Note: the PDK is modified. The flow below ran on IHP SG13G2 with a modified .lib file, in which the cells' delays, pin capacitances and power were randomly rescaled. The results are therefore not those of the original IHP SG13G2. The other PDK files (.lef, .gds, wire RC) are unchanged.

File: src/rtl/clock_display_scanner.sv
// clock_display_scanner: snapshots time/date/timer values once per frame and
// scans them onto a 6-digit common-anode 7-segment display.
// Ports: clk, reset (sync, active-high); page_sel, hr, min, sec, AM_mode,
//   AM_PM, day, month, year, timer_min_left, timer_sec_left, blink_mask in;
//   an (active-low, bit0 = leftmost), seg (gfedcba, active-low), dp out.
module clock_display_scanner #(
  parameter int SCAN_DIV     = 4,
  parameter int BLINK_FRAMES = 8
) (
  input  logic        clk,
  input  logic        reset,
  input  logic [1:0]  page_sel,
  input  logic [5:0]  hr,
  input  logic [5:0]  min,
  input  logic [5:0]  sec,
  input  logic        AM_mode,
  input  logic        AM_PM,
  input  logic [4:0]  day,
  input  logic [3:0]  month,
  input  logic [11:0] year,
  input  logic [5:0]  timer_min_left,
  input  logic [5:0]  timer_sec_left,
  input  logic [2:0]  blink_mask,
  output logic [5:0]  an,
  output logic [6:0]  seg,
  output logic        dp
);

  localparam int SW = (SCAN_DIV > 1) ? $clog2(SCAN_DIV) : 1;
  localparam int FW = (BLINK_FRAMES > 1) ? $clog2(BLINK_FRAMES) : 1;
  localparam logic [SW-1:0] SCAN_LAST = SW'(SCAN_DIV - 1);
  localparam logic [FW-1:0] FRAME_LAST = FW'(BLINK_FRAMES - 1);
  localparam logic [3:0] SYM_DASH  = 4'd10;
  localparam logic [3:0] SYM_BLANK = 4'd11;

  logic [SW-1:0] scan_cnt;
  logic [2:0]    digit_idx;
  logic [FW-1:0] frame_cnt;
  logic          blink_phase;
  logic          scan_last;
  logic          frame_end;

  assign scan_last = (scan_cnt == SCAN_LAST);
  assign frame_end = scan_last && (digit_idx == 3'd5);

  always_ff @(posedge clk) begin
    if (reset) begin
      scan_cnt    <= '0;
      digit_idx   <= '0;
      frame_cnt   <= '0;
      blink_phase <= 1'b0;
    end else begin
      if (scan_last) begin
        scan_cnt  <= '0;
        digit_idx <= (digit_idx == 3'd5) ? 3'd0 : digit_idx + 3'd1;
      end else begin
        scan_cnt <= scan_cnt + SW'(1);
      end
      if (frame_end) begin
        if (frame_cnt == FRAME_LAST) begin
          frame_cnt   <= '0;
          blink_phase <= ~blink_phase;
        end else begin
          frame_cnt <= frame_cnt + FW'(1);
        end
      end
    end
  end

  // Snapshot taken on the last cycle of a frame so a whole frame is
  // drawn from one consistent set of values.
  logic [1:0]  pg_q;
  logic [5:0]  hr_q;
  logic [5:0]  min_q;
  logic [5:0]  sec_q;
  logic        am_mode_q;
  logic        am_pm_q;
  logic [4:0]  day_q;
  logic [3:0]  month_q;
  logic [11:0] year_q;
  logic [5:0]  tmin_q;
  logic [5:0]  tsec_q;
  logic [2:0]  mask_q;

  always_ff @(posedge clk) begin
    if (reset) begin
      pg_q      <= '0;
      hr_q      <= '0;
      min_q     <= '0;
      sec_q     <= '0;
      am_mode_q <= 1'b0;
      am_pm_q   <= 1'b0;
      day_q     <= '0;
      month_q   <= '0;
      year_q    <= '0;
      tmin_q    <= '0;
      tsec_q    <= '0;
      mask_q    <= '0;
    end else if (frame_end) begin
      pg_q      <= page_sel;
      hr_q      <= hr;
      min_q     <= min;
      sec_q     <= sec;
      am_mode_q <= AM_mode;
      am_pm_q   <= AM_PM;
      day_q     <= day;
      month_q   <= month;
      year_q    <= year;
      tmin_q    <= timer_min_left;
      tsec_q    <= timer_sec_left;
      mask_q    <= blink_mask;
    end
  end

  // {tens, units}; inputs never exceed 99 after the year fold.
  function automatic logic [7:0] to_bcd(input logic [6:0] v);
    return {4'(v / 7'd10), 4'(v % 7'd10)};
  endfunction

  function automatic logic [6:0] seg_code(input logic [3:0] s);
    logic [6:0] c;
    case (s)
      4'd0:    c = 7'h40;
      4'd1:    c = 7'h79;
      4'd2:    c = 7'h24;
      4'd3:    c = 7'h30;
      4'd4:    c = 7'h19;
      4'd5:    c = 7'h12;
      4'd6:    c = 7'h02;
      4'd7:    c = 7'h78;
      4'd8:    c = 7'h00;
      4'd9:    c = 7'h10;
      4'd10:   c = 7'h3F;
      default: c = 7'h7F;
    endcase
    return c;
  endfunction

  logic [7:0] hr_b;
  logic [7:0] min_b;
  logic [7:0] sec_b;
  logic [7:0] day_b;
  logic [7:0] mon_b;
  logic [7:0] yr_b;
  logic [7:0] tm_b;
  logic [7:0] ts_b;

  assign hr_b  = to_bcd({1'b0, hr_q});
  assign min_b = to_bcd({1'b0, min_q});
  assign sec_b = to_bcd({1'b0, sec_q});
  assign day_b = to_bcd({2'b0, day_q});
  assign mon_b = to_bcd({3'b0, month_q});
  assign yr_b  = to_bcd(7'(year_q % 12'd100));
  assign tm_b  = to_bcd({1'b0, tmin_q});
  assign ts_b  = to_bcd({1'b0, tsec_q});

  // syms[i] / dps[i] describe digit i of the current page.
  logic [5:0][3:0] syms;
  logic [5:0]      dps;

  always_comb begin
    syms = {6{SYM_BLANK}};
    dps  = 6'b0;
    unique case (pg_q)
      2'd0: begin
        syms[0] = (am_mode_q && hr_b[7:4] == 4'd0) ? SYM_BLANK
                                                   : hr_b[7:4];
        syms[1] = hr_b[3:0];
        syms[2] = min_b[7:4];
        syms[3] = min_b[3:0];
        syms[4] = sec_b[7:4];
        syms[5] = sec_b[3:0];
        dps     = {am_mode_q & am_pm_q, 5'b01010};
      end
      2'd1: begin
        syms[0] = day_b[7:4];
        syms[1] = day_b[3:0];
        syms[2] = mon_b[7:4];
        syms[3] = mon_b[3:0];
        syms[4] = yr_b[7:4];
        syms[5] = yr_b[3:0];
        dps     = 6'b001010;
      end
      2'd2: begin
        syms[2] = tm_b[7:4];
        syms[3] = tm_b[3:0];
        syms[4] = ts_b[7:4];
        syms[5] = ts_b[3:0];
        dps     = 6'b001000;
      end
      2'd3: begin
        syms = {6{SYM_DASH}};
      end
    endcase
  end

  logic [3:0] sym;
  logic       dp_on;
  logic [5:0] an_nxt;
  logic       grp_mask;
  logic       blank;

  always_comb begin
    sym      = SYM_BLANK;
    dp_on    = 1'b0;
    an_nxt   = 6'h3F;
    grp_mask = 1'b0;
    case (digit_idx)
      3'd0: begin
        sym = syms[0]; dp_on = dps[0];
        an_nxt = 6'h3E; grp_mask = mask_q[2];
      end
      3'd1: begin
        sym = syms[1]; dp_on = dps[1];
        an_nxt = 6'h3D; grp_mask = mask_q[2];
      end
      3'd2: begin
        sym = syms[2]; dp_on = dps[2];
        an_nxt = 6'h3B; grp_mask = mask_q[1];
      end
      3'd3: begin
        sym = syms[3]; dp_on = dps[3];
        an_nxt = 6'h37; grp_mask = mask_q[1];
      end
      3'd4: begin
        sym = syms[4]; dp_on = dps[4];
        an_nxt = 6'h2F; grp_mask = mask_q[0];
      end
      3'd5: begin
        sym = syms[5]; dp_on = dps[5];
        an_nxt = 6'h1F; grp_mask = mask_q[0];
      end
      default: ;
    endcase
  end

  // Blanking only kills segments; the anode keeps scanning.
  assign blank = blink_phase & grp_mask;

  always_ff @(posedge clk) begin
    if (reset) begin
      an  <= 6'h3F;
      seg <= 7'h7F;
      dp  <= 1'b1;
    end else begin
      an  <= an_nxt;
      seg <= blank ? 7'h7F : seg_code(sym);
      dp  <= blank | ~dp_on;
    end
  end

endmodule
File: config.mk
export PLATFORM = ihp-sg13g2
export DESIGN_NAME = clock_display_scanner
export DESIGN_NICKNAME = d
export VERILOG_FILES = /design/src/rtl/clock_display_scanner.sv
export SDC_FILE = /design/constraint.sdc
export NUM_CORES = 1
export LEC_CHECK = 0
export ABC_AREA = 1
export BUFFER_PORTS_ARGS = -buffer_cell sg13g2_buf_2
export CAP_MARGIN = 10
export CORE_UTILIZATION = 30
export DETAILED_ROUTE_END_ITERATION = 8
export LIB_FILES = /design/modified/sg13g2_stdcell_typ_1p20V_25C.lib
export PLACE_DENSITY = 0.61
export SYNTH_ARGS = -nofsm -noshare
export SYNTH_HDL_FRONTEND = slang
export SYNTH_SLANG_ARGS = --single-unit
File: constraint.sdc
create_clock -name clk -period 4.2 [get_ports clk]
set_clock_uncertainty 0.05 [all_clocks]
set_input_delay 0.63 -clock clk [delete_from_list [all_inputs] [get_ports clk]]
set_output_delay 0.63 -clock clk [all_outputs]
set_load 0.03 [all_outputs]
File: ihp-sg13g2_excerpts/config.mk
# Some lines of ihp-sg13g2/config.mk
# A value set with ?= is a default, which the design's own settings replace.
export DONT_USE_CELLS += \
sg13g2_lgcp_1 \
sg13g2_sighold \
sg13g2_slgcp_1 \
sg13g2_dfrbp_2
export IO_PLACER_V ?= Metal2
export IO_PLACER_H ?= Metal3
export CORE_MARGIN ?= 17.5
export PLACE_DENSITY ?= 0.65
export MIN_ROUTING_LAYER    ?= Metal2
export MAX_ROUTING_LAYER    ?= Metal5
File: ihp-sg13g2_excerpts/tech.lef
# Some lines of ihp-sg13g2/lef/sg13g2_tech.lef
LAYER Metal1
  TYPE ROUTING ;
  DIRECTION HORIZONTAL ;
  PITCH 0.42 ;
  WIDTH 0.16 ;
END Metal1
LAYER Metal2
  TYPE ROUTING ;
  DIRECTION VERTICAL ;
  PITCH 0.48 ;
  WIDTH 0.20 ;
END Metal2
LAYER Metal3
  TYPE ROUTING ;
  DIRECTION HORIZONTAL ;
  PITCH 0.42 ;
  WIDTH 0.20 ;
END Metal3
LAYER Metal4
  TYPE ROUTING ;
  DIRECTION VERTICAL ;
  PITCH 0.48 ;
  WIDTH 0.20 ;
END Metal4
LAYER Metal5
  TYPE ROUTING ;
  DIRECTION HORIZONTAL ;
  PITCH 0.42 ;
  WIDTH 0.20 ;
END Metal5
# Some lines of ihp-sg13g2/lef/sg13g2_stdcell.lef
SITE CoreSite
  CLASS CORE ;
  SIZE 0.48 BY 3.78 ;
END CoreSite
File: ihp-sg13g2_excerpts/setRC.tcl
# Some lines of ihp-sg13g2/setRC.tcl
# kohm/um and pF/um, for estimates until the routed wires are extracted.
set_layer_rc -layer Metal2 -resistance 2.53519E-03 -capacitance 1.69121E-04
set_layer_rc -layer Metal3 -resistance 1.54329E-03 -capacitance 1.82832E-04
set_layer_rc -layer Metal4 -resistance 6.31424E-04 -capacitance 1.66454E-04
set_layer_rc -layer Metal5 -resistance 6.84051E-04 -capacitance 8.57431E-05
set_wire_rc -signal -resistance 2.07259E-03 -capacitance 1.73072E-04
set_wire_rc -clock -resistance 2.48603E-03 -capacitance 1.44812E-04
File: ihp-sg13g2_excerpts/modified/cells.lib
/* modified .lib: these are not the original PDK's values */
/* Excerpt of the modified library that the flow read. Cells: for some kinds of gate, the type with
   the most total area after synthesis of run 1. Some cells of the worst setup path after layout of
   run 1 are included. Delay tables are given for some arcs of that path, cut to the rows and
   columns near its slews and loads. Where several tables fit an arc's edges, the slowest sets its
   delay; tables that set no delay on this path are left out. Further tables are examples, with
   their first few index points only. Everything else is left out. */
/* /design/modified/sg13g2_stdcell_typ_1p20V_25C.lib (modified) */
library (sg13g2_stdcell_typ_1p20V_25C) {
  delay_model : table_lookup;
  capacitive_load_unit (1,pf);
  leakage_power_unit : "1pW";
  time_unit : "1ns";
  voltage_unit : "1V";
  nom_voltage : 1.2;
  power_lut_template (POWER_7x7ds1) {
    variable_1 : input_transition_time;
    variable_2 : total_output_net_capacitance;
  }
  lu_table_template (TIMING_DELAY_7x7ds1) {
    variable_1 : input_net_transition;
    variable_2 : total_output_net_capacitance;
  }
  power_lut_template (passive_POWER_7x1ds1) {
    variable_1 : input_transition_time;
  }
  cell (sg13g2_a21oi_1) {
    area : 9.072;
    cell_leakage_power : 57.2385;
    pin (Y) {
      direction : "output";
      function : "!((A1*A2)+B1)";
      max_capacitance : 0.3;
    }
    pin (A1) {
      direction : "input";
      capacitance : 0.00334545;
    }
    pin (A2) {
      direction : "input";
      capacitance : 0.00338493;
    }
    pin (B1) {
      direction : "input";
      capacitance : 0.0031949;
    }
  }
  cell (sg13g2_a21oi_2) {
    area : 14.5152;
    pin (Y) {
      direction : "output";
      function : "!((A1*A2)+B1)";
      max_capacitance : 0.6;
      timing () {
        related_pin : "A1";
        timing_sense : negative_unate;
        timing_type : combinational;
        cell_rise (TIMING_DELAY_7x7ds1) {
          index_1 ("0.0186, 0.0966, 0.174, 0.3294");
          index_2 ("0.001, 0.0468, 0.078");
          values ( \
            "0.0490926, 0.205298, 0.309352", \
            "0.0773926, 0.242527, 0.34711", \
            "0.0922755, 0.273724, 0.379623", \
            "0.109467, 0.32856, 0.4416" \
          );
        }
      }
    }
    pin (A1) {
      direction : "input";
      capacitance : 0.00645247;
    }
    pin (A2) {
      direction : "input";
      capacitance : 0.00674911;
    }
    pin (B1) {
      direction : "input";
      capacitance : 0.00626052;
    }
  }
  cell (sg13g2_and3_1) {
    area : 12.7008;
    cell_leakage_power : 61.598;
    pin (X) {
      direction : "output";
      function : "(A*B*C)";
      max_capacitance : 0.3;
      timing () {
        related_pin : "A";
        timing_sense : positive_unate;
        timing_type : combinational;
        cell_rise (TIMING_DELAY_7x7ds1) {
          index_1 ("0.0186, 0.0966, 0.174");
          index_2 ("0.001, 0.0234");
          values ( \
            "0.109678, 0.20192", \
            "0.148474, 0.241338", \
            "0.176716, 0.271452" \
          );
        }
      }
    }
    pin (A) {
      direction : "input";
      capacitance : 0.00240893;
    }
    pin (B) {
      direction : "input";
      capacitance : 0.00238869;
    }
    pin (C) {
      direction : "input";
      capacitance : 0.00239636;
    }
  }
  cell (sg13g2_buf_1) {
    area : 7.2576;
    cell_leakage_power : 95.9758;
    pin (X) {
      direction : "output";
      function : "A";
      max_capacitance : 0.3;
    }
    pin (A) {
      direction : "input";
      capacitance : 0.00264817;
    }
  }
  cell (sg13g2_buf_4) {
    area : 14.5152;
    pin (X) {
      direction : "output";
      function : "A";
      max_capacitance : 1.2;
      timing () {
        related_pin : "A";
        timing_sense : positive_unate;
        timing_type : combinational;
        cell_fall (TIMING_DELAY_7x7ds1) {
          index_1 ("0.0966, 0.174, 0.3294");
          index_2 ("0.001, 0.0936");
          values ( \
            "0.100844, 0.166706", \
            "0.12577, 0.193739", \
            "0.16124, 0.234102" \
          );
        }
      }
    }
    pin (A) {
      direction : "input";
      capacitance : 0.00433152;
    }
  }
  cell (sg13g2_dfrbpq_1) {
    area : 48.9888;
    cell_leakage_power : 413.518;
    pin (Q) {
      direction : "output";
      function : "IQ";
      max_capacitance : 0.3;
      timing () {
        related_pin : "CLK";
        timing_sense : non_unate;
        timing_type : rising_edge;
        cell_fall (TIMING_DELAY_7x7ds1) {
          index_1 ("0.0186, 0.0966, 0.174");
          index_2 ("0.001, 0.0234");
          values ( \
            "0.121885, 0.165203", \
            "0.151596, 0.195014", \
            "0.17157, 0.214965" \
          );
        }
      }
    }
    pin (CLK) {
      direction : "input";
      capacitance : 0.00240962;
      internal_power () {
        rise_power (passive_POWER_7x1ds1) {
          index_1 ("0.0186, 0.0966");
          values ( \
            "0.0082851, 0.00799537" \
          );
        }
      }
    }
    pin (D) {
      direction : "input";
      capacitance : 0.00123507;
    }
    pin (RESET_B) {
      direction : "input";
      capacitance : 0.00442539;
    }
    ff (IQ,IQN) {
      clear : "RESET_B'";
      clocked_on : "CLK";
      next_state : "D";
    }
  }
  cell (sg13g2_inv_1) {
    area : 5.4432;
    cell_leakage_power : 38.432;
    pin (Y) {
      direction : "output";
      function : "!(A)";
      max_capacitance : 0.3;
      timing () {
        related_pin : "A";
        timing_sense : negative_unate;
        timing_type : combinational;
        cell_fall (TIMING_DELAY_7x7ds1) {
          index_1 ("0.0186, 0.0966");
          index_2 ("0.001, 0.0234");
          values ( \
            "0.0190884, 0.0692623", \
            "0.0380968, 0.113136" \
          );
        }
      }
    }
    pin (A) {
      direction : "input";
      capacitance : 0.00295347;
    }
  }
  cell (sg13g2_nand2_1) {
    area : 7.2576;
    cell_leakage_power : 60.9342;
    pin (Y) {
      direction : "output";
      function : "!(A*B)";
      max_capacitance : 0.3;
      timing () {
        related_pin : "A";
        timing_sense : negative_unate;
        timing_type : combinational;
        cell_fall (TIMING_DELAY_7x7ds1) {
          index_1 ("0.0186, 0.0966");
          index_2 ("0.001, 0.0234, 0.039");
          values ( \
            "0.0316568, 0.130349, 0.197277", \
            "0.0555778, 0.173879, 0.241686" \
          );
        }
      }
      internal_power () {
        related_pin : "B";
        rise_power (POWER_7x7ds1) {
          index_1 ("0.0186, 0.0966, 0.174");
          index_2 ("0.001, 0.0234, 0.039");
          values ( \
            "0.00170715, 0.00183627, 0.00181467", \
            "0.00157364, 0.00171714, 0.00172169", \
            "0.00167546, 0.00166317, 0.00169565" \
          );
        }
      }
    }
    pin (A) {
      direction : "input";
      capacitance : 0.00308795;
    }
    pin (B) {
      direction : "input";
      capacitance : 0.00318659;
    }
  }
  cell (sg13g2_nor2_1) {
    area : 7.2576;
    cell_leakage_power : 72.1434;
    pin (Y) {
      direction : "output";
      function : "!(A+B)";
      max_capacitance : 0.3;
    }
    pin (A) {
      direction : "input";
      capacitance : 0.00337515;
    }
    pin (B) {
      direction : "input";
      capacitance : 0.00324016;
    }
  }
  cell (sg13g2_nor2_2) {
    area : 10.8864;
    pin (Y) {
      direction : "output";
      function : "!(A+B)";
      max_capacitance : 0.3;
      timing () {
        related_pin : "B";
        timing_sense : negative_unate;
        timing_type : combinational;
        cell_rise (TIMING_DELAY_7x7ds1) {
          index_1 ("0.0186, 0.0966, 0.174");
          index_2 ("0.001, 0.0234, 0.039");
          values ( \
            "0.0378943, 0.121167, 0.176869", \
            "0.0629336, 0.162555, 0.219508", \
            "0.0758181, 0.197168, 0.259159" \
          );
        }
      }
    }
    pin (A) {
      direction : "input";
      capacitance : 0.00644169;
    }
    pin (B) {
      direction : "input";
      capacitance : 0.0062208;
    }
  }
  cell (sg13g2_o21ai_1) {
    area : 9.072;
    cell_leakage_power : 63.32;
    pin (Y) {
      direction : "output";
      function : "!((A1+A2)*B1)";
      max_capacitance : 0.3;
      timing () {
        related_pin : "A1";
        timing_sense : negative_unate;
        timing_type : combinational;
        cell_rise (TIMING_DELAY_7x7ds1) {
          index_1 ("0.0186, 0.0966");
          index_2 ("0.001, 0.0234, 0.039");
          values ( \
            "0.0915729, 0.306369, 0.453448", \
            "0.130627, 0.350764, 0.498231" \
          );
        }
      }
      internal_power () {
        related_pin : "B1";
        rise_power (POWER_7x7ds1) {
          index_1 ("0.0186, 0.0966, 0.174");
          index_2 ("0.001, 0.0234, 0.039");
          values ( \
            "0.00100116, 0.00130476, 0.00130026", \
            "0.000910496, 0.00116523, 0.00118827", \
            "0.000998151, 0.00107972, 0.00116032" \
          );
        }
      }
    }
    pin (A1) {
      direction : "input";
      capacitance : 0.00343898;
    }
    pin (A2) {
      direction : "input";
      capacitance : 0.00340741;
    }
    pin (B1) {
      direction : "input";
      capacitance : 0.00327382;
    }
  }
  cell (sg13g2_or2_1) {
    area : 9.072;
    cell_leakage_power : 94.2139;
    pin (X) {
      direction : "output";
      function : "(A+B)";
      max_capacitance : 0.3;
      timing () {
        related_pin : "A";
        timing_sense : positive_unate;
        timing_type : combinational;
        cell_rise (TIMING_DELAY_7x7ds1) {
          index_1 ("0.0186, 0.0966, 0.174");
          index_2 ("0.001, 0.0234");
          values ( \
            "0.0817317, 0.177394", \
            "0.135619, 0.232041", \
            "0.170371, 0.268053" \
          );
        }
      }
    }
    pin (A) {
      direction : "input";
      capacitance : 0.00274031;
    }
    pin (B) {
      direction : "input";
      capacitance : 0.0025498;
    }
  }
  cell (sg13g2_tiehi) {
    area : 7.2576;
    cell_leakage_power : 31.9364;
    pin (L_HI) {
      direction : "output";
      function : "1";
    }
  }
  cell (sg13g2_xnor2_1) {
    area : 14.5152;
    cell_leakage_power : 153.866;
    pin (Y) {
      direction : "output";
      function : "!(A^B)";
      max_capacitance : 0.3;
      timing () {
        related_pin : "B";
        timing_sense : positive_unate;
        timing_type : combinational;
        when : "A";
        cell_fall (TIMING_DELAY_7x7ds1) {
          index_1 ("0.0186, 0.0966, 0.174");
          index_2 ("0.001, 0.0234, 0.039");
          values ( \
            "0.0618683, 0.140343, 0.195058", \
            "0.0894039, 0.169954, 0.224858", \
            "0.107283, 0.188828, 0.243714" \
          );
        }
      }
    }
    pin (A) {
      direction : "input";
      capacitance : 0.00494718;
    }
    pin (B) {
      direction : "input";
      capacitance : 0.00447771;
    }
  }
}
The following results are with the modified .lib, not the original.
[Word-level counts from Yosys, hierarchy flattened]
Memories as Yosys holds them, arrays and structs flattened. A register that Yosys moved wholly into a read port is not among the register bits.
Index checks and enable logic that the tools add are counted.
Storage, ports and cells
  logic and storage cells: 75
  output and inout bits: 14
  register bits after elaboration: 74
  input bits: 60
  memories kept: 1
  memory bits (read-only): 112
  bits in writable memories: 0
  bits in latches: 0
Memories
  (no name shown): words 16, width 7, rd ports 1, clocked after Yosys merged registers in 1, wr ports 0, line 122  | case (s)
Cells by class
  shift operators: 0
  muxes and demuxes: 10
  bitwise logic cells: 5
  reductions and logical operators: 11
  equality and inequality tests: 10
  multipliers: 0
  add/subtract/negate cells: 3
  div/mod/pow operators: 17
  magnitude comparators: 0
Operators with widths (number)
  one-hot mux 16 bit (4 select lines): 1
  one-hot mux 6 bit (6 select lines): 1
  divider 6 x 4 -> 7 bit, second input constant: 5
  remainder unit 6 x 4 -> 7 bit, second input constant: 5
  one-hot mux 4 bit (6 select lines): 1
  one-hot mux 8 bit (3 select lines): 1
  one-hot mux 6 bit (3 select lines): 1
  remainder unit 12 x 7 -> 12 bit, second input constant: 1
  OR reduction 2 bit: 5
  == test 3 bit, second input constant: 3
  divider 4 x 4 -> 7 bit, second input constant: 1
  divider 5 x 4 -> 7 bit, second input constant: 1
  divider 7 x 4 -> 7 bit, second input constant: 1
  remainder unit 4 x 4 -> 7 bit, second input constant: 1
  remainder unit 5 x 4 -> 7 bit, second input constant: 1
  remainder unit 7 x 4 -> 7 bit, second input constant: 1
  adder 3 x 1 -> 3 bit, second input constant: 2
  == test 2 bit, second input constant: 3
  == test 3 x 2 -> 1 bit, second input constant: 2
  two-way mux 3 bit: 2
  one-hot mux 1 bit (6 select lines): 1
  logical NOT 4 bit: 1
  two-way mux 4 bit: 1
  == test 3 x 1 -> 1 bit, second input constant: 1
  other kinds (10): 13

[Depth between registers and ports, before layout]
Gate-level depths: netlist of run 1.
  word-level depth: 6
  mapped depth: 50
  gate-level depth less buffers: 50

[Least setup slack after synthesis of run 1]
OpenSTA, ideal clock, no wires.
  path kind: reg2reg
  start: register year_q[10]
  end: register seg[0]
  period minus slack after synthesis: 4.020 ns
  setup slack: 0.180 ns
  data arrival time: 3.873 ns
  library setup time: 0.097 ns
  path buffers: 0
  cell stages (with the launch flop): 47
  data required time: 4.053 ns
  path through: dfrbpq_1 -> nand2_2 -> nor2_2 -> inv_1 -> nand2_2 -> nand2_2 -> inv_2 -> nand2_2 -> nand2_2 -> nand2_2 -> nand2_1 -> xnor2_1 -> nand3_1 -> nand2_2 -> xnor2_1 -> a21oi_1 -> nand2_2 -> nand2_2 -> (+11 left out) -> nand2_1 -> nor2_1 -> nor2_2 -> nand4_1 -> nand2_2 -> nand2_1 -> xnor2_1 -> nand2_2 -> nand2_2 -> xor2_1 -> nand2_2 -> nand2_2 -> nand2_2 -> xnor2_1 -> a21oi_2 -> nand3_1 -> xor2_1 -> nand2_1
Between the ends
  word-level cells in the longest chain between the ends: 4
  elaborated cells between the ends (all ways): 5
  classes of those cells: div: 3; mux: 2
RTL lines
  start: declaration: line 80  | logic [11:0] year_q;
  start signal: assignment: line 108  | year_q <= year;
  remainder unit 12 x 7 -> 12 bit *: line 153  | assign yr_b = to_bcd(7'(year_q % 12'd100));
  remainder unit 7 x 4 -> 7 bit or divider 7 x 4 -> 7 bit (tied branches): line 117  | return {4'(v / 7'd10), 4'(v % 7'd10)};
  one-hot mux 16 bit (4 select lines) *: line 164  | unique case (pg_q)
  one-hot mux 4 bit (6 select lines) *: line 208  | case (digit_idx)
  end: declaration: line 25  | output logic [6:0] seg,
Mark *: on every way between the ends. The rest lies on a longest branch, timed or not.
A chain may end at the register's enable or synchronous reset.

[Worst setup path in the final report of run 1]
  start: register year_q[7]
  end: register seg[3]
Same word-level chain as after synthesis.

[Use of the excerpt's cells after synthesis of run 1]
Instances and area
  dfrbpq_1: number 81, area of all instances 3968.1 um^2
  nand2_1: number 117, area of all instances 849.1 um^2
  o21ai_1: number 86, area of all instances 780.2 um^2
  a21oi_1: number 84, area of all instances 762.0 um^2
  inv_1: number 115, area of all instances 626.0 um^2
  xnor2_1: number 20, area of all instances 290.3 um^2
  nor2_1: number 24, area of all instances 174.2 um^2
  buf_1: number 22, area of all instances 159.7 um^2
  a21oi_2: number 3, area of all instances 43.5 um^2
  and3_1: number 3, area of all instances 38.1 um^2
  nor2_2: number 3, area of all instances 32.7 um^2
  or2_1: number 1, area of all instances 9.1 um^2
  tiehi: number 1, area of all instances 7.3 um^2
  types not in the excerpt (14): number 125, area of all instances 1270.0 um^2
  total: number 685, area of all instances 9010.2 um^2

[Worst setup path after layout of run 1, arc by arc]
Extracted parasitics: loads include the wires, and delays are computed at the effective capacitance, not at the whole load.
Launch
  path kind: reg2reg
  launch clock arrival: 0.3214 ns
Arc by arc
  dfrbpq_1: arc CLK -> Q, edge in and out rise -> fall, input wire delay 0.0000 ns, input transition 0.0305 ns, load 0.0158 pF, arc delay 0.1550 ns
  inv_1: arc A -> Y, edge in and out fall -> rise, input wire delay 0.0001 ns, input transition 0.0447 ns, load 0.0130 pF, arc delay 0.0631 ns
  nand3_1: arc A -> Y, edge in and out rise -> fall, input wire delay 0.0001 ns, input transition 0.0607 ns, load 0.0066 pF, arc delay 0.0976 ns
  nand2_2: arc A -> Y, edge in and out fall -> rise, input wire delay 0.0001 ns, input transition 0.0851 ns, load 0.0105 pF, arc delay 0.0570 ns
  nand2_2: arc A -> Y, edge in and out rise -> fall, input wire delay 0.0001 ns, input transition 0.0445 ns, load 0.0109 pF, arc delay 0.0608 ns
  nor2_2: arc B -> Y, edge in and out fall -> rise, input wire delay 0.0001 ns, input transition 0.0493 ns, load 0.0111 pF, arc delay 0.0880 ns
  inv_1: arc A -> Y, edge in and out rise -> fall, input wire delay 0.0000 ns, input transition 0.0799 ns, load 0.0046 pF, arc delay 0.0451 ns
  a22oi_1: arc B2 -> Y, edge in and out fall -> rise, input wire delay 0.0000 ns, input transition 0.0298 ns, load 0.0096 pF, arc delay 0.1196 ns
  xnor2_1: arc B -> Y, edge in and out rise -> rise, input wire delay 0.0001 ns, input transition 0.1413 ns, load 0.0132 pF, arc delay 0.1438 ns
  nand3_1: arc C -> Y, edge in and out rise -> fall, input wire delay 0.0001 ns, input transition 0.1262 ns, load 0.0112 pF, arc delay 0.1631 ns
  nand2_2: arc A -> Y, edge in and out fall -> rise, input wire delay 0.0001 ns, input transition 0.1275 ns, load 0.0123 pF, arc delay 0.0707 ns
  buf_1: arc A -> X, edge in and out rise -> rise, input wire delay 0.0001 ns, input transition 0.0552 ns, load 0.0063 pF, arc delay 0.0817 ns
  (+22 left out)
  nand2_2: arc A -> Y, edge in and out rise -> fall, input wire delay 0.0002 ns, input transition 0.1306 ns, load 0.0120 pF, arc delay 0.0897 ns
  nand2_2: arc A -> Y, edge in and out fall -> rise, input wire delay 0.0001 ns, input transition 0.0665 ns, load 0.0196 pF, arc delay 0.0678 ns
  xor2_1: arc B -> X, edge in and out rise -> rise, input wire delay 0.0003 ns, input transition 0.0714 ns, load 0.0129 pF, arc delay 0.1418 ns
  nand2_2: arc A -> Y, edge in and out rise -> fall, input wire delay 0.0002 ns, input transition 0.1132 ns, load 0.0134 pF, arc delay 0.0895 ns
  nand2_2: arc A -> Y, edge in and out fall -> rise, input wire delay 0.0002 ns, input transition 0.1093 ns, load 0.0070 pF, arc delay 0.0555 ns
  nand2_2: arc A -> Y, edge in and out rise -> fall, input wire delay 0.0001 ns, input transition 0.0430 ns, load 0.0129 pF, arc delay 0.0651 ns
  xnor2_1: arc B -> Y, edge in and out fall -> fall, input wire delay 0.0001 ns, input transition 0.0560 ns, load 0.0107 pF, arc delay 0.1095 ns
  a21oi_2: arc A1 -> Y, edge in and out fall -> rise, input wire delay 0.0001 ns, input transition 0.1147 ns, load 0.0120 pF, arc delay 0.1215 ns
  nand3_1: arc A -> Y, edge in and out rise -> fall, input wire delay 0.0001 ns, input transition 0.1046 ns, load 0.0066 pF, arc delay 0.1136 ns
  buf_4: arc A -> X, edge in and out fall -> fall, input wire delay 0.0001 ns, input transition 0.1100 ns, load 0.0211 pF, arc delay 0.1194 ns
  xor2_1: arc A -> X, edge in and out fall -> rise, input wire delay 0.0002 ns, input transition 0.0333 ns, load 0.0078 pF, arc delay 0.0898 ns
  nand2_1: arc A -> Y, edge in and out rise -> fall, input wire delay 0.0001 ns, input transition 0.0774 ns, load 0.0047 pF, arc delay 0.0685 ns
At the end point
  data arrival time: 4.5953 ns
  data required time: 4.3803 ns
  setup slack: -0.2150 ns

The following results are with the modified .lib, not the original.
==> out/metrics.yaml, run 1 <==
place:
  gp_congestion: 0.490
  dp_cells: 860
  dpl.hpwl_mm: 15.2
  place_area_um2: 10400
  io_buffers: 73
pwr:
  switching_power_w: 0.000311
  finalPower_w: 0.00171
  cellInternalPower_w: 0.00139
  p_per_area_nw_per_um2: 144
  switching_share_pct: 18.2
  leakage_nw: 664
  power_frac_seq_pct: 45.8
  power_frac_clock_pct: 50.8
  ir_worst_vdd_v: 0.00501
  p_comb_share_pct: 3.4
run:
  cap_violations: 0
drt:
  vias: 5031
  drt_first_iter_violations: 205
  drcViolationCount: 0
  first_pass_iters: 4
  ant_nets: 0
  vias_per_cell: 5.26
  routed_wl_mm: 19.8
  post_drt_wl_per_cell_um: 20.7
synthesis:
  synth_seq_cells: 81
  ys_types: 27
  yosys_warnings: 1
  synth_seq_area_share_pct: 44.0
  synthCells: 685
  synth_area_per_cell_um2: 13.2
  synthesis.area_um2: 9010
final_layout:
  diodes: 0
  fin_nets: 1004
  final_common_cell: "buf_1"
  drive_gt1_share_pct: 15.0
  ff_latch_area_um2: 3970
  final_cell_mix: "buf_1 (123), inv_1 (112), nand2_1 (106), o21ai_1 (86)"
  stdcell_count: 957
  fill_cells: 1920
  multi_input_comb_area_um2: 4290
  design_area_um2: 11800
  layout-area-overhead-vs-synth_pct: 31.2
worst_setup_path:
  critPathSlowestCell: "dfrbpq_1"
  r2r_slack_ns: -0.21
  cp_max_fo: 5
  path_class: "reg2reg"
  cpMostUsedCell: "nand2_2"
  crit_buf_inv: 5
  end_kind: "flip-flop"
  r2r_end: "seg[3]$_SDFF_PP1_"
  cp_top_family: "simple AND/OR/NAND/NOR gates"
  cp_slowest_stage_delay_ns: 0.16
  start_kind: "flip-flop"
  endpoint: "seg[3]$_SDFF_PP1_"
  r2r_cells: 45
  required_ns: 4.38
  cp.depth: 45
  regToRegStartpoint: "year_q[7]$_SDFFE_PP0P_"
  startpoint: "year_q[7]$_SDFFE_PP0P_"
  crit_arrival_ns: 4.60
timing:
  fmax_mhz: 227
  setup_viol: 7
  drv_fanout: 1
  fin_crit_ns: 4.41
  hold_viol: 0
  worst_pin_slew_ns: 0.500
  whs_ns: 0.177
  rsz0062_at_grt: "true"
  slew_violations: 0
  finalCritPeriodShare_pct: 105
  setup_slack_ns: -0.215
  slew_headroom_pct: 80.0
grt:
  grt_max_degree: 17
  grt_pass1_wl_mm: 31.0
  track_usage_pct: 6.30
  grt_pass1_vias: 5086
  gr-total-overflow: 0
  antenna_found_initial: 0
cts:
  clkSinkCount: 81
  clk_latency_ns: 0.33
  ctsLongestPathBuffers: 2
  postCtsHoldBufs: 0
  root_buffer: "buf_8"
  h-tree-depth: 4
  path_clk_slew_ns: 0.03
  tritoncts: "built"
  cts_buffers: 17
min_path:
  min-delay-start: "scan_cnt[0]$_SDFF_PP0_"
  hold_path.class: "reg2reg"
die:
  dieWidth_um: 208
  tap_cells: 0
  die_area_um2: 43400
  ios: 74
  core_um2: 29400
  num_rows: 45
  die_h_um: 208
  initial_utilization_pct: 30.7
run_status:
  violations: "max-fanout violations, negative setup slack"
  status: "finished, violations left"
==> kinds of logic (layout without fill, tap and decap cells) <==
family          count (synthesis)  count (layout)  share of synthesized area (%)
xor+xnor                       25              25                           4.03
flops                          81              81                           44.0
other cells                     1              81                         0.0805
compound gates                183             183                           19.1
simple gates                  255             255                           23.8
buf+inv                       140             332                           8.98
==> repair_timing <==
action	4_1_cts	5_1_grt
setup buffers	57	10
cloned	0	0
resized for setup	12	9
endpoints found under the setup margin	7	7
pin swaps	23	16
==> flip-flops by register name (all words and copies together), names as in the netlist, 2 cells and up <==
name / flops
digit_idx: 3
year_q: 12
seg: 7
min_q: 6
mask_q: 3
month_q: 4
day_q: 5
sec_q: 6
tmin_q: 6
an: 6
tsec_q: 6
scan_cnt: 2
frame_cnt: 3
pg_q: 2
hr_q: 6
==> layout make-up <==
class	count	area share (%)
timing repair buffer	183	12.4
sequential	81	33.6
multi-input combinational	463	36.3
tie	81	4.97
inverter	117	5.47
clock buffer	32	7.26
==> stage by stage <==
step                      util [%]  TNS (ns)  setup WS [ns]
after detailed placement      35.4     -1.10         -0.190
after floorplan                  -         0          0.180
after global routing          40.2     -4.50         -0.676
after CTS                     39.9    -0.108        -0.0460
after global placement        35.4   -0.0186        -0.0186
final                         40.2     -1.31         -0.215
==> metal layers <==
layer	wire length [µm]	track usage [%]	vias up
Metal5	0	0	-
Metal4	691	0	0
Metal3	8940	10.4	90
Metal2	10200	15.2	2194
Metal1	-	-	2747
==> power groups by stage <==
stage | Clock (W) | Combinational [W] | Sequential, W
after floorplan | 0 | 0.0000223 | 0.000792
after global placement | 0 | 0.0000577 | 0.000788
after detailed placement | 0 | 0.0000574 | 0.000788
after CTS | 0.000887 | 0.0000579 | 0.000781
after global routing | 0.000921 | 0.0000662 | 0.000781
final | 0.000867 | 0.0000579 | 0.000781
==> how the worst min path moves through the flow <==
stage                     depth (start not counted)  slack, ns                     end
after floorplan                                   1       0.15  scan_cnt[0]$_SDFF_PP0_
after global placement                            1       0.17  scan_cnt[0]$_SDFF_PP0_
after detailed placement                          1       0.17  scan_cnt[0]$_SDFF_PP0_
after CTS                                         1       0.18  scan_cnt[0]$_SDFF_PP0_
after global routing                              1       0.20  scan_cnt[0]$_SDFF_PP0_
final                                             1       0.18  scan_cnt[0]$_SDFF_PP0_
==> synthesized netlist by cell type <==
| library cell | n | share of area, % |
|---|---|---|
| a21o_1 | 1 | 0.14 |
| a21oi_1 | 84 | 8.5 |
| a21oi_2 | 3 | 0.48 |
| a221oi_1 | 7 | 1.1 |
| a22oi_1 | 2 | 0.24 |
| and2_1 | 2 | 0.20 |
| and3_1 | 3 | 0.42 |
| buf_1 | 22 | 1.8 |
| buf_2 | 1 | 0.10 |
| dfrbpq_1 | 81 | 44 |
| inv_1 | 115 | 6.9 |
| inv_2 | 2 | 0.16 |
| nand2_1 | 117 | 9.4 |
| nand2_2 | 24 | 2.9 |
| nand2b_1 | 14 | 1.4 |
| nand3_1 | 44 | 4.4 |
| nand3b_1 | 2 | 0.28 |
| nand4_1 | 9 | 1.1 |
| nor2_1 | 24 | 1.9 |
| nor2_2 | 3 | 0.36 |
| nor2b_1 | 4 | 0.40 |
| nor3_1 | 8 | 0.81 |
| o21ai_1 | 86 | 8.7 |
| or2_1 | 1 | 0.10 |
| tiehi | 1 | 0.081 |
| xnor2_1 | 20 | 3.2 |
| xor2_1 | 5 | 0.81 |
(Power assumes the default switching activity.)
==> run 2, diff against run 1 <==
--- a/config.mk
+++ b/config.mk
@@ -6,6 +6,7 @@
 export NUM_CORES = 1
 export LEC_CHECK = 0
 export ABC_AREA = 1
+export ABC_CLOCK_PERIOD_IN_PS = 4200
 export BUFFER_PORTS_ARGS = -buffer_cell sg13g2_buf_2
 export CAP_MARGIN = 10
 export CORE_UTILIZATION = 30
==> constraint.sdc (replaced) <==
create_clock -name clk -period 4.2 [get_ports clk]
set_clock_uncertainty 0.05 [all_clocks]
set_input_delay 0.21 -clock clk [delete_from_list [all_inputs] [get_ports clk]]
set_output_delay 0.21 -clock clk [all_outputs]
set_load 0.03 [all_outputs]
The following results are with the modified .lib, not the original.
==> run 2 against run 1 <==
The run still ends with max-fanout violations, negative setup slack unresolved. Final cell count grew 2.1%. Hold slack lost 0.15 ns. Via count increased by 1.5%. Clock power about the same. Utilization grew 1.1 points. Register-to-register slack worse by 0.02 ns. Count of clock-buffer cells in the layout stayed put. Maximum frequency is 0.35% lower. Sequential power barely moved. Sequential share of layout area is 0.90 points lower. Non-clock buffer count up 20. Global-route usage about the same. Critical path type unchanged.
==> out/metrics.yaml, run 2 (same netlist as run 1, synthesis figures left out) <==
run_status:
  status: "finished, violations left"
  violations: "max-fanout violations, negative setup slack"
worst_setup_path:
  r2r_slack_ns: -0.23  # -0.02 ns
  cp_slowest_stage_delay_ns: 0.16  # about the same
  cpMostUsedCell: "nand2_2"
  endpoint: "seg[3]$_SDFF_PP1_"
  start_kind: "flip-flop"
  cp_max_fo: 5  # unchanged
  end_kind: "flip-flop"
  r2r_end: "seg[3]$_SDFF_PP1_"
  r2r_cells: 45  # unchanged
  path_class: "reg2reg"
  critPathSlowestCell: "dfrbpq_1"
  startpoint: "year_q[7]$_SDFFE_PP0P_"
  required_ns: 4.38  # about the same
  crit_arrival_ns: 4.61  # about the same
  regToRegStartpoint: "year_q[7]$_SDFFE_PP0P_"
timing:
  setup_slack_ns: -0.231  # -0.0157 ns
  setup_viol: 7  # unchanged
  fin_crit_ns: 4.43  # +0.0157 ns
  whs_ns: 0.0225  # -0.154 ns
  drv_fanout: 1  # unchanged
  worst_pin_slew_ns: 0.507  # +0.00641 ns
  slew_headroom_pct: 79.8  # -0.26 points
  fmax_mhz: 226  # -0.35%
  slew_violations: 0  # unchanged
  rsz0062_at_grt: "true"
  finalCritPeriodShare_pct: 105  # +0.37 points
  hold_viol: 0  # unchanged
pwr:
  switching_power_w: 0.000314  # +1.0%
  power_frac_seq_pct: 45.4  # -0.4 points
  finalPower_w: 0.00172  # +0.76%
  cellInternalPower_w: 0.00140  # +0.70%
  ir_worst_vdd_v: 0.00503  # +0.55%
  leakage_nw: 660  # -0.53%
  switching_share_pct: 18.3  # +0.050 points
  power_frac_clock_pct: 50.6  # -0.2 points
  p_per_area_nw_per_um2: 142  # -1.9%
  p_comb_share_pct: 4.0  # +0.6 points
place:
  gp_congestion: 0.490  # unchanged
  pre_cts_ws_ns: -0.190  # unchanged
  io_buffers: 73  # unchanged
  dpl.hpwl_mm: 15.2  # unchanged
drt:
  ant_nets: 0  # unchanged
  vias: 5107  # +1.5%
  vias_per_cell: 5.23  # -0.57%
  post_drt_wl_per_cell_um: 20.4  # -1.4%
  routed_wl_mm: 19.9  # +0.63%
  route.metal3.wl_mm: 8.87  # -0.77%
  metal2_length_mm: 10.4  # +2.9%
  first_pass_iters: 4  # unchanged
  wl_metal4_um: 592  # -14%
  drt_first_iter_violations: 181  # -12%
  drcViolationCount: 0  # unchanged
die:
  initial_utilization_pct: 30.7  # unchanged
  die_h_um: 208  # unchanged
  ios: 74  # unchanged
  die_area_um2: 43400  # unchanged
  dieWidth_um: 208  # unchanged
  core_um2: 29400  # unchanged
  tap_cells: 0  # unchanged
  num_rows: 45  # unchanged
final_layout:
  largest_reg_flops: 12  # unchanged
  ff_latch_area_um2: 3970  # unchanged
  diodes: 0  # unchanged
  fill_cells: 1887  # -1.7%
  fin_nets: 1024  # +2.0%
  top_register: "year_q"
  final_common_cell: "buf_1"
  multi_input_comb_area_um2: 4290  # unchanged
  reg.largest.list: "year_q (12), seg (7)"
  fin_util_pct: 41.3  # +1.1 points
  final_cell_mix: "buf_1 (123), inv_1 (112), nand2_1 (106), o21ai_1 (86)"
  drive_gt1_share_pct: 14.7  # -0.31 points
  layout-area-overhead-vs-synth_pct: 34.8
grt:
  grt_pass1_vias: 5135  # +0.96%
  gr-total-overflow: 0  # unchanged
  grt_max_degree: 17  # unchanged
  track_usage_pct: 6.32  # +0.023 points
  grt_pass1_wl_mm: 31.2  # +0.74%
  antenna_found_initial: 0  # unchanged
cts:
  h-tree-depth: 4  # unchanged
  root_buffer: "buf_8"
  ctsLongestPathBuffers: 2  # unchanged
  clk_latency_ns: 0.33  # about the same
  clkSinkCount: 81  # unchanged
  path_clk_slew_ns: 0.03  # about the same
  tritoncts: "built"
  cts_buffers: 17  # unchanged
run:
  cap_violations: 0  # unchanged
min_path:
  hold_path.class: "in2reg"
  min-delay-start: "min[4]"
[run 2: cell types whose count changed in the layout (fill, tap and decap cells not counted), sizes merged]
cell | before | now
dlygate4sd3 | 0 | 20
[run 2: how the worst min path moves through the flow]
stage,end,depth (start not counted)
6_report,min_q[4]$_SDFFE_PP0P_,3
5_1_grt,min_q[5]$_SDFFE_PP0P_,3
4_1_cts,min_q[4]$_SDFFE_PP0P_,3
3_5_place_dp,scan_cnt[0]$_SDFF_PP0_,1
3_3_place_gp,scan_cnt[0]$_SDFF_PP0_,1
2_1_floorplan,scan_cnt[0]$_SDFF_PP0_,1
[run 2: area by class of cell]
cell class | instances | area share [%]
clock buffers | 32 | 7.07
inverters | 117 | 5.32
multi-input cells | 463 | 35.3
flip-flops and latches | 81 | 32.7
tie cells | 81 | 4.84
repair buffers | 203 | 14.8
[run 2: layer usage]
layer	GRT usage, %	vias to the layer above	part of all wire (%)
Metal3	10.3	94	45
Metal4	0	0	3.0
Metal1	-	2787	-
Metal5	0	-	0
Metal2	15.4	2226	52
[run 2: critical path: cells and delay by family (launching register included)]
kind	cells	cell delay [ns]
AOI/OAI and AO/OA	3	0.35
DFF	1	0.16
and+or+nand+nor	30	2.57
buffers and inverters	5	0.41
xor gates and xnor gates	7	0.80
[run 2: repair_timing]
item                                    in CTS  in global routing
setup buffers                               57                 10
endpoints found under the hold margin       22                  0
pin swaps                                   23                 16
endpoints found under the setup margin       7                  7
hold buffers                                20                  0
gates resized for setup                     12                  9
[run 2: power by group through the flow]
stage                     Sequential [W]  Combinational [W]  Clock (W)
final                           0.000781          0.0000690   0.000869
after global routing            0.000781          0.0000780   0.000921
after CTS                       0.000781          0.0000690   0.000887
after detailed placement        0.000788          0.0000574          0
after global placement          0.000788          0.0000577          0
after floorplan                 0.000792          0.0000223          0
[run 2: per-stage QoR]
step                cell area [µm²]  setup TNS [ns]  cells
floorplan                      9590               0    765
finish                        12100           -1.40    977
global placement              10400         -0.0186    860
global route                  12100           -4.50    977
CTS                           12100          -0.108    969
detailed placement            10400           -1.10    860
